==> config.mk <==
export PLATFORM = asap7
export DESIGN_NAME = mem_stage
export DESIGN_NICKNAME = d
export VERILOG_FILES = /design/src/rtl/mem_stage_pkg.sv /design/src/rtl/mem_stage_align.sv /design/src/rtl/mem_stage.sv
export SDC_FILE = /design/constraint.sdc
export NUM_CORES = 1
export LEC_CHECK = 0
export BUFFER_PORTS_ARGS = -buffer_cell BUFx4_ASAP7_75t_R
export CAP_MARGIN = 5
export CORE_MARGIN = 1
export CORE_UTILIZATION = 45
export CORNER = TC
export DETAILED_ROUTE_END_ITERATION = 7
export PLACE_DENSITY = 0.73
export SYNTH_ARGS = -nofsm -noshare
export SYNTH_HDL_FRONTEND = slang
export SYNTH_SLANG_ARGS = --single-unit
==> constraint.sdc <==
# times in ps, capacitances in fF
create_clock -name clk -period 380 [get_ports clk]
set_input_delay 19 -clock clk [delete_from_list [all_inputs] [get_ports clk]]
set_output_delay 19 -clock clk [all_outputs]
set_load 1 [all_outputs]
==> src/rtl/mem_stage_pkg.sv <==
// Shared definitions for the memory-access stage: FSM states, opcodes, bubble word,
// byte-enable patterns and opcode decode helpers.
package mem_stage_pkg;

  typedef enum logic {
    MS_IDLE,
    MS_BUSY
  } msState_e;

  typedef enum logic [1:0] {
    SZ_NONE,
    SZ_BYTE,
    SZ_HALF,
    SZ_WORD
  } accSize_e;

  localparam logic [5:0] OP_LD = 6'h20;
  localparam logic [5:0] OP_LH = 6'h21;
  localparam logic [5:0] OP_LW = 6'h23;
  localparam logic [5:0] OP_SD = 6'h28;
  localparam logic [5:0] OP_SH = 6'h29;
  localparam logic [5:0] OP_SW = 6'h2B;

  // Bubble instruction; its opcode decodes as a non-memory op.
  localparam logic [31:0] NOP = 32'hFC00_0000;

  localparam logic [3:0] BE_BYTE = 4'b0001;
  localparam logic [3:0] BE_HALF = 4'b0011;
  localparam logic [3:0] BE_WORD = 4'b1111;

  localparam int CNT_W = 8;

  function automatic accSize_e accSize(input logic [5:0] op);
    accSize = SZ_NONE;
    case (op)
      OP_LW, OP_SW: accSize = SZ_WORD;
      OP_LH, OP_SH: accSize = SZ_HALF;
      OP_LD, OP_SD: accSize = SZ_BYTE;
      default:      accSize = SZ_NONE;
    endcase
  endfunction

  function automatic logic isStore(input logic [5:0] op);
    isStore = (op == OP_SW) || (op == OP_SH) || (op == OP_SD);
  endfunction

endpackage

==> src/rtl/mem_stage_align.sv <==
// mem_align_unit: combinational byte-lane steering for stores and lane extract/sign-extend for loads.
// Misaligned detection is active only when MEM_ALIGN_CHECK_EN is defined.
module mem_align_unit
  import mem_stage_pkg::*;
#(
  parameter int WIDTH = 32
) (
  input  logic [5:0]       i_stOp,
  input  logic [1:0]       i_stAddrLo,
  input  logic [WIDTH-1:0] i_storeData,
  input  logic [5:0]       i_ldOp,
  input  logic [1:0]       i_ldAddrLo,
  input  logic [WIDTH-1:0] i_rdata,
  output logic [3:0]       o_be,
  output logic [WIDTH-1:0] o_wdata,
  output logic [WIDTH-1:0] o_loadData,
  output logic             o_misaligned
);

  logic [7:0]  w_byte;
  logic [15:0] w_half;

  // Narrow stores replicate the datum across every lane; be selects the lanes that land.
  always_comb begin
    o_be    = 4'b0000;
    o_wdata = i_storeData;
    case (accSize(i_stOp))
      SZ_WORD: begin
        o_be    = BE_WORD;
        o_wdata = i_storeData;
      end
      SZ_HALF: begin
        o_be    = i_stAddrLo[1] ? (BE_HALF << 2) : BE_HALF;
        o_wdata = {(WIDTH/16){i_storeData[15:0]}};
      end
      SZ_BYTE: begin
        o_be    = BE_BYTE << i_stAddrLo;
        o_wdata = {(WIDTH/8){i_storeData[7:0]}};
      end
      default: begin
        o_be    = 4'b0000;
        o_wdata = i_storeData;
      end
    endcase
  end

  always_comb begin
    w_byte     = i_rdata[{i_ldAddrLo, 3'b000} +: 8];
    w_half     = i_rdata[{i_ldAddrLo[1], 4'b0000} +: 16];
    o_loadData = i_rdata;
    case (accSize(i_ldOp))
      SZ_HALF: o_loadData = {{(WIDTH-16){w_half[15]}}, w_half};
      SZ_BYTE: o_loadData = {{(WIDTH-8){w_byte[7]}}, w_byte};
      default: o_loadData = i_rdata;
    endcase
  end

`ifdef MEM_ALIGN_CHECK_EN
  always_comb begin
    case (accSize(i_stOp))
      SZ_WORD: o_misaligned = (i_stAddrLo != 2'b00);
      SZ_HALF: o_misaligned = i_stAddrLo[0];
      default: o_misaligned = 1'b0;
    endcase
  end
`else
  assign o_misaligned = 1'b0;
`endif

endmodule

==> src/rtl/mem_stage.sv <==
// mem_stage: memory-access pipeline stage driving a req/ack data bus, stalling upstream while busy.
// Define MEM_ALIGN_CHECK_EN to trap misaligned LW/SW/LH/SH instead of silently aligning them.
module mem_stage
  import mem_stage_pkg::*;
#(
  parameter int WIDTH       = 32,
  parameter int TIMEOUT_CYC = 255
) (
  input  logic             clk,
  input  logic             rst,
  input  logic [WIDTH-1:0] IR_in,
  input  logic [WIDTH-3:0] PC_in,
  input  logic [WIDTH-1:0] Z,
  input  logic [WIDTH-1:0] Addr,
  output logic             IsStall,
  output logic [WIDTH-1:0] IR_out,
  output logic [WIDTH-3:0] PC_out,
  output logic [WIDTH-1:0] ALUOut,
  output logic [WIDTH-1:0] LMD,
  output logic             BusErr,
  output logic             Misaligned,
  output logic             dmem_req,
  output logic             dmem_we,
  output logic [WIDTH-1:0] dmem_addr,
  output logic [3:0]       dmem_be,
  output logic [WIDTH-1:0] dmem_wdata,
  input  logic [WIDTH-1:0] dmem_rdata,
  input  logic             dmem_ack
);

  localparam logic [CNT_W-1:0] LAST_CNT = CNT_W'(TIMEOUT_CYC - 1);

  msState_e         r_state;
  logic [CNT_W-1:0] r_count;
  logic [5:0]       r_op;
  logic [1:0]       r_addrLo;
  logic [WIDTH-1:0] r_irOut;
  logic [WIDTH-3:0] r_pcOut;
  logic [WIDTH-1:0] r_aluOut;
  logic [WIDTH-1:0] r_lmd;
  logic             r_busErr;
  logic             r_misaligned;
  logic             r_req;
  logic             r_we;
  logic [WIDTH-1:0] r_addr;
  logic [3:0]       r_be;
  logic [WIDTH-1:0] r_wdata;

  logic [5:0]       w_op;
  logic             w_isMem;
  logic             w_misaligned;
  logic             w_start;
  logic [3:0]       w_be;
  logic [WIDTH-1:0] w_wdata;
  logic [WIDTH-1:0] w_loadData;

  assign w_op    = IR_in[31:26];
  assign w_isMem = (accSize(w_op) != SZ_NONE);
  assign w_start = (r_state == MS_IDLE) && w_isMem && !w_misaligned;

  // Load extraction uses the op/offset latched at issue so the bus word is decoded consistently.
  mem_align_unit #(.WIDTH(WIDTH)) u_align (
    .i_stOp       (w_op),
    .i_stAddrLo   (Addr[1:0]),
    .i_storeData  (Z),
    .i_ldOp       (r_op),
    .i_ldAddrLo   (r_addrLo),
    .i_rdata      (dmem_rdata),
    .o_be         (w_be),
    .o_wdata      (w_wdata),
    .o_loadData   (w_loadData),
    .o_misaligned (w_misaligned)
  );

  assign IsStall = (r_state == MS_IDLE) ? w_start : ~dmem_ack;

  always_ff @(posedge clk) begin
    if (rst) begin
      r_state      <= MS_IDLE;
      r_count      <= '0;
      r_op         <= '0;
      r_addrLo     <= '0;
      r_irOut      <= NOP;
      r_pcOut      <= '0;
      r_aluOut     <= '0;
      r_lmd        <= '0;
      r_busErr     <= 1'b0;
      r_misaligned <= 1'b0;
      r_req        <= 1'b0;
      r_we         <= 1'b0;
      r_addr       <= '0;
      r_be         <= '0;
      r_wdata      <= '0;
    end else begin
      r_busErr     <= 1'b0;
      r_misaligned <= 1'b0;
      case (r_state)
        MS_IDLE: begin
          if (w_start) begin
            r_state  <= MS_BUSY;
            r_count  <= '0;
            r_op     <= w_op;
            r_addrLo <= Addr[1:0];
            r_req    <= 1'b1;
            r_we     <= isStore(w_op);
            r_addr   <= {Addr[WIDTH-1:2], 2'b00};
            r_be     <= w_be;
            r_wdata  <= w_wdata;
            r_irOut  <= NOP;
          end else begin
            r_irOut  <= IR_in;
            r_pcOut  <= PC_in;
            r_aluOut <= Z;
            if (w_misaligned) begin
              r_lmd        <= '0;
              r_misaligned <= 1'b1;
            end
          end
        end
        MS_BUSY: begin
          // An ack in the final allowed cycle completes normally rather than aborting.
          if (dmem_ack) begin
            if (!isStore(r_op)) begin
              r_lmd <= w_loadData;
            end
            r_irOut  <= IR_in;
            r_pcOut  <= PC_in;
            r_aluOut <= Z;
            r_req    <= 1'b0;
            r_count  <= '0;
            r_state  <= MS_IDLE;
          end else if (r_count == LAST_CNT) begin
            r_lmd    <= '0;
            r_busErr <= 1'b1;
            r_irOut  <= IR_in;
            r_pcOut  <= PC_in;
            r_aluOut <= Z;
            r_req    <= 1'b0;
            r_count  <= '0;
            r_state  <= MS_IDLE;
          end else begin
            r_count <= r_count + 1'b1;
            r_irOut <= NOP;
          end
        end
        default: r_state <= MS_IDLE;
      endcase
    end
  end

  assign IR_out     = r_irOut;
  assign PC_out     = r_pcOut;
  assign ALUOut     = r_aluOut;
  assign LMD        = r_lmd;
  assign BusErr     = r_busErr;
  assign Misaligned = r_misaligned;
  assign dmem_req   = r_req;
  assign dmem_we    = r_we;
  assign dmem_addr  = r_addr;
  assign dmem_be    = r_be;
  assign dmem_wdata = r_wdata;

endmodule

## After elaboration in Yosys (flattened, before gate mapping)

Index checks and enable logic that the tools add are counted.

- Register bits after elaboration: 212
- Bits in latches: 0
- Memory bits (writable): 0
- ROM bits: 0
- Output and inout port bits: 199
- Word-level logic and storage cells: 95
- Memories kept: 0

- Add/subtract/negate cells: 1
- Multipliers: 0
- Divide/modulo/power cells: 0
- Order comparisons: 0
- Equal/unequal tests: 22
- Shift operators: 3
- Muxes and demuxes: 36
- Bitwise operators: 2
- Reduce and logical (&&, ||, !) cells: 17

Operator list:

| kind | count |
|---|---|
| 32-bit 2-to-1 mux | 10 |
| 32-bit case mux with 2 select lines | 4 |
| 30-bit 2-to-1 mux | 3 |
| 6-bit == test, second input constant | 12 |
| 30-bit case mux with 2 select lines | 1 |
| 32-bit by 6-bit variable part select with 16-bit output | 1 |
| 32-bit by 6-bit variable part select with 8-bit output | 1 |
| 8-bit 2-to-1 mux | 3 |
| 8-bit case mux with 2 select lines | 1 |
| 2-bit case mux with 3 select lines | 2 |
| 4-bit case mux with 3 select lines | 1 |
| 2-bit OR reduction | 6 |
| 8-bit by 1-bit adder with 8-bit output, second input constant | 1 |
| 8-bit == test, second input constant | 1 |
| 1-bit 2-to-1 mux | 8 |
| 2-bit == test, second input constant | 3 |
| 2-bit AND reduction | 3 |
| 2-bit by 1-bit == test with 1-bit output, second input constant | 2 |
| 1-bit logical OR | 4 |
| 4-bit 2-to-1 mux | 1 |
| 2-bit != test, second input constant | 2 |
| 1-bit case mux with 2 select lines | 2 |
| 1-bit by 2-bit << shifter with 4-bit output, first input constant | 1 |
| 3-bit by 2-bit != test with 1-bit output, second input constant | 1 |
| other kinds (6) | 7 |

## Longest topological paths before layout

Gate-level depths: netlist (run 1).

- Depth after elaboration: 8
- Gate-level depth with buffers: 8
- Gate-level depth less buffers: 5

## Hierarchy

A second synthesis (run 1) with hierarchy kept.

- Cell total of the unflattened synthesis: 1058
- Area total of the unflattened synthesis: 136.221 um^2

By module, submodules not included:

| module | times used | cells each | area each (um^2) | seq. area each (um^2) |
|---|---|---|---|---|
| mem_stage | 1 | 876 | 118.492 | 62.111 |
| mem_align_unit | 1 | 182 | 17.729 | 0.000 |

## Worst setup path before layout (run 1)

OpenSTA, ideal clock, no wires.

- Path kind: register to register
- Start point: reg r_count[2]
- End point: reg r_lmd[10], in the netlist LMD[10]
- Arrival: 286.2 ps
- Data required time: 359.7 ps
- Path slack: 73.5 ps
- Cell stages (with the launch flop): 8
- Path buffers: 2
- Clock period less this slack: 306.5 ps
- Cell sequence: DFFHQNx1 -> OR3x1 -> OR5x1 -> BUFx6f -> AO221x2 -> NOR2x2 -> BUFx6f -> AO32x2

- Longest elaborated chain between the ends: 3

RTL lines:

| item | line | RTL |
|---|---|---|
| from (decl) | mem_stage.sv:34 | `logic [CNT_W-1:0] r_count;` |
| from (signal assigned) | mem_stage.sv:142 | `r_count <= r_count + 1'b1;` |
| 8-bit == test | mem_stage.sv:132 | `end else if (r_count == LAST_CNT) begin` |
| 3-bit by 2-bit != test with 1-bit output (no line) | - |  |
| 3-bit AND reduction (no line) | - |  |
| to (signal assigned) | mem_stage.sv:124 | `r_lmd <= w_loadData;` |
| to (decl) | mem_stage.sv:40 | `logic [WIDTH-1:0] r_lmd;` |

Every way passes these cells.
A chain may end at the register's enable or synchronous reset.

## Worst setup path after layout (run 1)

- Start point: reg r_count[2]
- End point: reg r_aluOut[16], in the netlist ALUOut[16]

- Longest elaborated chain between the ends: 3

RTL lines:

| item | line | RTL |
|---|---|---|
| 8-bit == test | mem_stage.sv:132 |  |
| 3-bit by 2-bit != test with 1-bit output (no line) | - |  |
| 2-bit AND reduction (no line) | - |  |
| to (signal assigned) | mem_stage.sv:113 | `r_aluOut <= Z;` |
| to (signal assigned) | mem_stage.sv:128 | `r_aluOut <= Z;` |
| to (signal assigned) | mem_stage.sv:137 | `r_aluOut <= Z;` |
| to (decl) | mem_stage.sv:39 | `logic [WIDTH-1:0] r_aluOut;` |

Every way passes these cells.

==> out/summary.txt, run 1 <==
run status - finished with violations
failing checks - setup timing
Hold Crit Class - input pin to flop
Post-synth ARST share - 0
Finish-stage setup viols - 61
Post-Layout Cell Count - 2018
Pre-antenna DRT Iters - 4
Syn Inst Count - 1050
Combinational Power Share - 0.207
period utilisation layout - 1.08
Main synth FF type - DFFHQNx1
largest family of logic cells by synthesized area - compound AO/OA/AOI/OAI gates
Worst R2R Start - r_count[2]
complex-gate fraction of the synthesized area - 0.271
root buf cell - BUFx4
leakage power - 0.219 µW
Cell Int Power - 1240 µW
DR top layer - M7
GPL Wtd Cong - 0.577
drt wl/cell - 2.27 µm
Simple-Gate Fraction of Synth Area - 0.144
total wire length - 4570 µm
Core Region - 300 µm²
clock-pin transition on the worst setup and hold timing paths - 16 ps
Longest Clk Path Bufs - 3
clock sink count - 212
sequential element share of the synthesized area - 0.454
Antenna Nets Post-Route - 0
Layout Skew - 9.96 ps
DR DRC count - 0
CP arrival - 493 ps
final instance area - 214 µm²
grt total ovfl - 0
NetSw - 388 µW
synth warn - 1
Detailed Place HPWL - 2620 µm
CTS tree - done
final setup margin - -30.3 ps
via/cell ratio - 6.65
Starting Density - 0.455
share of cells above drive strength 1 - 0.671
Vias - 13400
Synth cell types - 35
Routed M3 length - 2290 µm
Slew HR - 0.366
Final nets - 2035
die extent in x - 19.4 µm
sequential power share - 0.436
TritonCTS Buffers - 26
commonest non-fill, non-tap cell in the layout - BUFx2
Placed Area - 170 µm²
Sw Ratio - 0.238
CP Max Fanout - 90
fin. max-slew vios - 0
mean area per synthesized cell - 0.130 µm²
hold path startpoint - IR_in[30]
Boundary Pins - 360
largest net degree at the start of global routing - 91
Crit Path Category - flop to flop
r2r setup slk - -30 ps
antenna cell count - 0
Area growth syn-to-layout - 57.0%
xor/xnor share of the synthesized area - 0.00235
M4 routed WL - 554 µm
max_cap viols - 0
P per Cell Area - 7610 nW/µm²
worst hold slack - 3.17 ps
Finished Core Util - 0.714
Final min period - 410 ps
number of global-route vias before repair - 11800
Worst Setup SP - r_count[2]
critical path required time - 463 ps
GRT Total Usage - 0.128
Clock Latency Late Sink - 101 ps
Final Hold Fails - 0
Yosys reg bits - 212
slew of the pin with the lowest slew margin - 203 ps
first-pass GRT wire length - 6240 µm
Synth top area share - 0.454
fillcell total - 1325
TNS Setup - -979 ps
row cnt - 64
Die Y-Extent - 19.4 µm
CTS H-tree lvls - 1
commonest cells after routing, fill and taps aside - BUFx2, BUFx4, INVx1, DFFHQNx1, OA211x2
nature of the critical path endpoint - flop
M2 wire length - 1410 µm
clock power share - 0.357
# port buffers - 356
Synth area leader - DFFHQNx1
die area - 376 µm²
maximum vdd ir drop - 3.54 mV
Adder-Cell Fraction of Synth Area - 0
max frequency - 2440 MHz
initial drt markers - 336
Synth area leaders - DFFHQNx1, OA211x2, INVx1
synthesized area - 136 µm²
CP Launch Type - flop
dpl cells - 1472
## through the flow
step / setup slack (ps) / power [µW]
6_report: -30.3 / 1630
3_5_place_dp: 30.7 / 966
5_1_grt: -26.4 / 1660
2_1_floorplan: 73.5 / 855
3_3_place_gp: 34.0 / 965
4_1_cts: 15.3 / 1580
## state kept, by name (all words and copies together), names as in the netlist
name,flops
ALUOut,32
BusErr,1
IR_out,32
LMD,32
PC_out,30
dmem_addr,30
dmem_be,4
dmem_req,1
dmem_wdata,32
dmem_we,1
r_addrLo,2
r_count,8
r_op,6
r_state,1
## layout make-up
type	count	area, µm²	share of cell area
repair buffers	872	74.4	0.348
flip-flops and latches	212	61.8	0.289
multi-input cells	530	56.9	0.266
inverters	229	10.0	0.0470
clock buffers	44	6.85	0.0320
well taps	128	3.73	0.0174
tie cells	3	0.131	0.000613
## kinds of logic after synthesis
logic type | after synthesis
AO/OA/AOI/OAI | 311
AND/OR/NAND/NOR | 217
buffers and inverters | 307
other | 1
flip-flops | 212
XOR/XNOR | 2
## cells in the mapped netlist (all sizes together), types with 4 or more instances
| library cell | count |
|---|---|
| NOR2 | 43 |
| AND2 | 48 |
| AND3 | 6 |
| OR2 | 45 |
| NAND2 | 38 |
| AO22 | 62 |
| OR4 | 20 |
| AOI21 | 4 |
| OA211 | 87 |
| AO21 | 32 |
| OA21 | 73 |
| BUF | 78 |
| AO32 | 32 |
| OR3 | 11 |
| OAI21 | 13 |
| DFFHQN | 212 |
| INV | 229 |
## power groups by stage
stage	Clock [µW]	Combinational (µW)	Sequential, µW
final	582	337	709
after CTS	578	294	708
after global placement	0	236	728
after global routing	602	348	709
after floorplan	0	128	726
after detailed placement	0	237	728
## worst max-delay path, cell delays in order (launching register included)
cell and delay, ps:
DFFHQNx1 63, OR3x1 35, OR5x2 73, NAND2x2 22
AND3x1 30, BUFx10 30, AO22x2 55, BUFx2 20
## final timing paths
check	to	cells after the start
hold / removal	IR_out[30]	5
hold reg to reg	r_op[3]	1
setup reg to reg	ALUOut[16]	7
setup / recovery	ALUOut[16]	7
## routing by layer
metal / vias up / GRT usage
M7: - / 0
M6: 2 / 0
M5: 2 / 0.0593
M4: 306 / 0.0568
M3: 1094 / 0.257
M2: 6908 / 0.256
M1: 5108 / -
## timing repair
action	4_1_cts	5_1_grt
endpoints found under the hold margin	202	126
endpoints found under the setup margin	0	72
hold buffers	306	193
gates resized for setup	0	2
setup buffers	0	3
Note: power is estimated with default switching activity, not from simulation.
==> inputs of run 2 (changes only) <==
Settings changed: ABC_AREA set to 1, PLACE_DENSITY 0.73 to 0.72.
==> run 2 against run 1 <==
Compared with the run above: the run now ends clean; synthesized area is 11% higher; worst setup slack better by 49 ps; die area is 9.4% higher; utilization is 1.1 points higher; clock-buffer cell count is 2 higher; maximum frequency is 14% higher; via count is 7.0% higher; non-clock buffer count is 138 higher; first-iteration DRC count is 29% lower.
==> out/summary.txt, run 2 <==
run status - finished, final reports clean
initial drt markers - 240
grt total ovfl - 0
xor/xnor share of the synthesized area - 0
Main synth FF type - DFFHQNx1
root buf cell - BUFx4
TNS Setup - 0 ps
Longest Clk Path Bufs - 3
max frequency - 2770 MHz
GRT Total Usage - 0.120
share of cells above drive strength 1 - 0.539
Simple-Gate Fraction of Synth Area - 0.116
Synth cell types - 33
largest family of logic cells by synthesized area - compound AO/OA/AOI/OAI gates
dpl ws - 77.3 ps
GPL Wtd Cong - 0.585
clock sink count - 212
antenna cell count - 0
die extent in x - 20.3 µm
# port buffers - 356
Post-Layout Cell Count - 2297
stages on the worst setup path - 10
Synth area leader - DFFHQNx1
sequential element share of the synthesized area - 0.410
total power - 1710 µW
Pre-antenna DRT Iters - 4
Adder-Cell Fraction of Synth Area - 0
Starting Density - 0.456
Area growth syn-to-layout - 58.9%
Core Region - 330 µm²
commonest cells after routing, fill and taps aside - BUFx2, BUFx4, INVx1, DFFHQNx1, OAI21x1
row cnt - 67
commonest non-fill, non-tap cell in the layout - BUFx2
clock-pin transition on the worst setup and hold timing paths - 16 ps
Syn Inst Count - 1185
Crit-path slowest cell - DFFHQNx1
Detailed Place HPWL - 2820 µm
CP Launch Type - flop
Clock Latency Late Sink - 102 ps
leakage power - 0.229 µW
largest net degree at the start of global routing - 81
CTS H-tree lvls - 1
first-pass GRT wire length - 6350 µm
RSZ-0062 raised after global routing - false
drt wl/cell - 2.06 µm
top cells by count, synth - INVx1, DFFHQNx1, OAI21x1
Yosys reg bits - 212
Slew HR - 0.296
cell family with most CP delay - buffers and inverters
Final nets - 2305
Post-synth ARST share - 0
CP Max Fanout - 67
postcts setup bufs - 0
count leader, synth - INVx1
Die Y-Extent - 20.3 µm
Antenna Nets Post-Route - 0
Worst Reg-to-Reg Cells - 10
TritonCTS Buffers - 27
nature of the critical path endpoint - flop
Final min period - 362 ps
final setup margin - 18.5 ps
number of global-route vias before repair - 12600
total wire length - 4740 µm
CTS tree - done
Final Hold Fails - 0
Synth top area share - 0.410
DR DRC count - 0
Synth area leaders - DFFHQNx1, OAI21x1, AOI21x1
fin. max-slew vios - 0
Worst Path Buf+Inv - 4
hold path cells - 7
synthesized area - 151 µm²
max_cap viols - 0
CP Cell Sequence - INVx3 -> NOR2x2 -> NAND2x2 -> OAI21x1 -> NAND2x2 -> BUFx10 -> OAI21x1 -> BUFx2 -> AOI21x1 -> BUFx2
Finish-stage setup viols - 0
synth warn - 1
period utilisation layout - 0.951
Vias - 14400
mean area per synthesized cell - 0.127 µm²
Hold Crit Class - input pin to flop
CP arrival - 449 ps
P per Cell Area - 7130 nW/µm²
slew of the pin with the lowest slew margin - 225 ps
critical path required time - 468 ps
dpl cells - 1616
Crit Path Category - flop to flop
Layout Skew - 7.02 ps
via/cell ratio - 6.25
Finished Core Util - 0.725
Critical Path Max Stage Delay - 68 ps
maximum vdd ir drop - 2.43 mV
Boundary Pins - 360
die area - 412 µm²
complex-gate fraction of the synthesized area - 0.354
==> run 2: what timing repair did <==
action	CTS	global route
gates resized for setup	0	0
hold buffers	334	299
hold endpoints to repair	202	144
==> run 2: path summary, 6_finish.rpt <==
check	startpoint	end	slack, ps
max	r_count[0]	PC_out[10]	18
min	dmem_rdata[14]	LMD[14]	4
max reg2reg	r_count[0]	PC_out[10]	18
min reg2reg	ALUOut[10]	ALUOut[10]	53
==> run 2: tightest hold or removal path, stage by stage <==
cell	delay (ps)
BUFx2	15
BUFx4	26
NOR2x1	11
AO21x1	15
OAI21x1	10
OAI21x1	13
AOI21x1	10
==> run 2: layer usage <==
| layer | routed length, µm | global-route usage | up-vias | share of wire |
|---|---|---|---|---|
| M1 | - | - | 5673 | - |
| M2 | 1540 | 0.242 | 7471 | 0.33 |
| M3 | 2380 | 0.243 | 972 | 0.50 |
| M4 | 559 | 0.0560 | 245 | 0.12 |
| M5 | 256 | 0.0462 | 0 | 0.054 |
| M6 | 0 | 0 | 0 | 0 |
| M7 | 0 | 0 | - | 0 |
==> run 2: logic make-up (layout without fill, tap and decap cells) <==
group,count (synthesis),after routing
AO/OA/AOI/OAI,468,468
buffers and inverters,319,1295
flip-flops,212,212
AND/OR/NAND/NOR,185,185
other,1,3
==> run 2: cell type report <==
cell class                 instances  area [µm²]
clock inverter                     2       0.437
sequential                       212        61.8
fill                            1397        90.8
clock buffer                      46        6.68
tap                              134        3.91
multi-input combinational        653        70.8
timing repair buffer            1010        85.0
tie                                3       0.131
inverter                         237        10.6
==> run 2: where the power goes <==
part | internal, µW | switching [µW] | total (µW) | leakage [µW]
Clock | 324 | 259 | 582 | 0.00901
Sequential | 699 | 22.3 | 721 | 0.0474
Combinational | 225 | 177 | 402 | 0.173
Total | 1250 | 458 | 1710 | 0.229
==> run 2: through the flow <==
stage,area [µm²],hold slack (ps)
2_1_floorplan,151,21.4
3_3_place_gp,186,50.6
3_5_place_dp,186,50.8
4_1_cts,218,-55.8
5_1_grt,239,0.0975
6_report,239,3.56
==> inputs of run 3 (changes only) <==
Settings changed: CORE_UTILIZATION 45 to 48, PLACE_DENSITY 0.72 to 0.79.
Clock period 380 ps to 310 ps, I/O delays scaled along.
==> run 3 against run 2 <==
Compared with the run above: register-to-register slack worse by 24 ps; the flow now finishes with violations (setup timing); sequential share of layout area barely moved; clock-buffer cell count decreased by 3; critical path depth shrank 1; die area is 5.6% lower; largest cell class unchanged; via count grew 3.5%; maximum frequency is 15% higher; global-route usage is 0.60 points higher; worst setup slack got worse by 24 ps; non-clock buffer count unchanged.
==> out/summary.txt, run 3 (synthesized netlist as in run 2, its figures left out) <==
Worst R2R Start - r_count[0]
RSZ-0062 raised after global routing - true
number of global-route vias before repair - 12600
Clock Latency Late Sink - 98 ps
final instance area - 239 µm²
nature of the critical path endpoint - flop
clock-pin transition on the worst setup and hold timing paths - 16 ps
CP Cell Sequence - INVx3 -> NOR2x2 -> NAND2x2 -> OAI21x1 -> NAND2x2 -> BUFx10 -> OAI21x1 -> BUFx2 -> AOI21x1
Final nets - 2304
Worst Setup SP - r_count[0]
root buf cell - BUFx4
hold path startpoint - dmem_rdata[11]
max frequency - 3170 MHz
critical path required time - 391 ps
CTS tree - done
slew of the pin with the lowest slew margin - 176 ps
P per Cell Area - 8580 nW/µm²
Pre-antenna DRT Iters - 4
Finish-stage setup viols - 2
GRT Total Usage - 0.126
Crit Path Category - flop to flop
M3 Usage GRT - 0.266
Boundary Pins - 360
row cnt - 65
Antenna Nets Post-Route - 0
grt total ovfl - 0
antenna cell count - 0
grt M4 use - 0.0600
failing checks - setup timing
TritonCTS Buffers - 26
# port buffers - 356
Post-Layout Cell Count - 2289
CP arrival - 397 ps
Die Y-Extent - 19.7 µm
cell family with most CP delay - buffers and inverters
Core Region - 310 µm²
CTS H-tree lvls - 1
Critical Path Max Stage Delay - 66 ps
initial drt markers - 216
Crit-path slowest cell - DFFHQNx1
total wire length - 4990 µm
via/cell ratio - 6.50
Slew HR - 0.450
period utilisation layout - 1.02
first-pass GRT wire length - 6360 µm
M2 Use GR - 0.250
TNS Setup - -6.21 ps
max_cap viols - 0
share of cells above drive strength 1 - 0.539
die extent in x - 19.7 µm
GPL Wtd Cong - 0.573
dpl cells - 1623
clock sink count - 212
Placed Area - 187 µm²
Final Hold Fails - 0
Longest Clk Path Bufs - 3
fin. max-slew vios - 0
M4 routed WL - 664 µm
Area growth syn-to-layout - 58.6%
commonest cells after routing, fill and taps aside - BUFx2, BUFx4, INVx1, DFFHQNx1, OAI21x1
leakage power - 0.230 µW
fillcell total - 1206
M2 wire length - 1500 µm
CP Launch Type - flop
largest net degree at the start of global routing - 61
drt wl/cell - 2.18 µm
Hold Crit Class - input pin to flop
global-route layer with the greatest usage - M3
run status - finished with violations
Worst Path Buf+Inv - 3
die area - 389 µm²
final setup margin - -5.55 ps
Routed M3 length - 2580 µm
Vias - 14900
Layout Skew - 7.10 ps
Starting Density - 0.486
Detailed Place HPWL - 2750 µm
DR DRC count - 0
commonest non-fill, non-tap cell in the layout - BUFx2
maximum vdd ir drop - 3.56 mV
CP Max Fanout - 42
Final min period - 316 ps
-- run 3: cell count changes in the layout (fill, tap and decap cells not counted) --
cell,before,now
BUFx3,11,20
INVx3,2,3
DFFHQNx1,212,211
BUFx2,640,629
CKINVDCx5p33,1,0
BUFx10,4,5
INVx6,1,0
DFFHQNx2,0,1
BUFx4f,9,6
BUFx12f,0,1
-- run 3: stage by stage --
stage | setup WS (ps) | utilization | hold slack [ps] | power, µW
after floorplan | 42.4 | - | 17.9 | 1100
after detailed placement | 25.7 | 0.604 | 47.3 | 1250
final | -5.55 | 0.771 | 4.00 | 2050
after CTS | 3.15 | 0.703 | -54.9 | 1960
after global placement | 29.5 | 0.604 | 47.0 | 1250
after global routing | -7.99 | 0.771 | 1.71 | 2090
-- run 3: layout make-up --
cell class	count	area, µm²	area share
Tie cell	3	0.131	0.000549
Tap cell	130	3.79	0.0159
Multi-Input combinational cell	653	70.8	0.296
Clock buffer	43	6.20	0.0259
Timing Repair Buffer	1010	85.5	0.358
Inverter	237	10.6	0.0444
Clock inverter	1	0.0729	0.000305
Sequential cell	212	61.8	0.259
-- run 3: worst paths after layout --
check / to / cells after the start / slack [ps]
setup reg to reg: PC_out[21] / 9 / -6
hold / removal: LMD[11] / 7 / 4
hold reg to reg: ALUOut[10] / 1 / 53
setup / recovery: PC_out[21] / 9 / -6
-- run 3: power breakdown --
group	leakage (µW)	switching [µW]	internal, µW
Clock	0.00814	301	366
Sequential	0.0475	29.5	857
Combinational	0.174	221	275
-- run 3: metal layers --
layer,vias up,share of wire
M6,0,0
M3,1208,0.52
M4,294,0.13
M1,5668,-
M5,2,0.049
M2,7696,0.30
M7,-,0
-- run 3: worst min-delay path, delay by kind of cell --
kind            cells  cell delay, ps
simple gates        1              10
buf+inv             2              41
compound gates      4              47
-- run 3: timing repair --
item,in CTS,in global routing
hold buffers,336,285
endpoints found under the hold margin,199,158
gates resized for setup,0,7
setup endpoints to repair,0,26
setup buffers,0,1
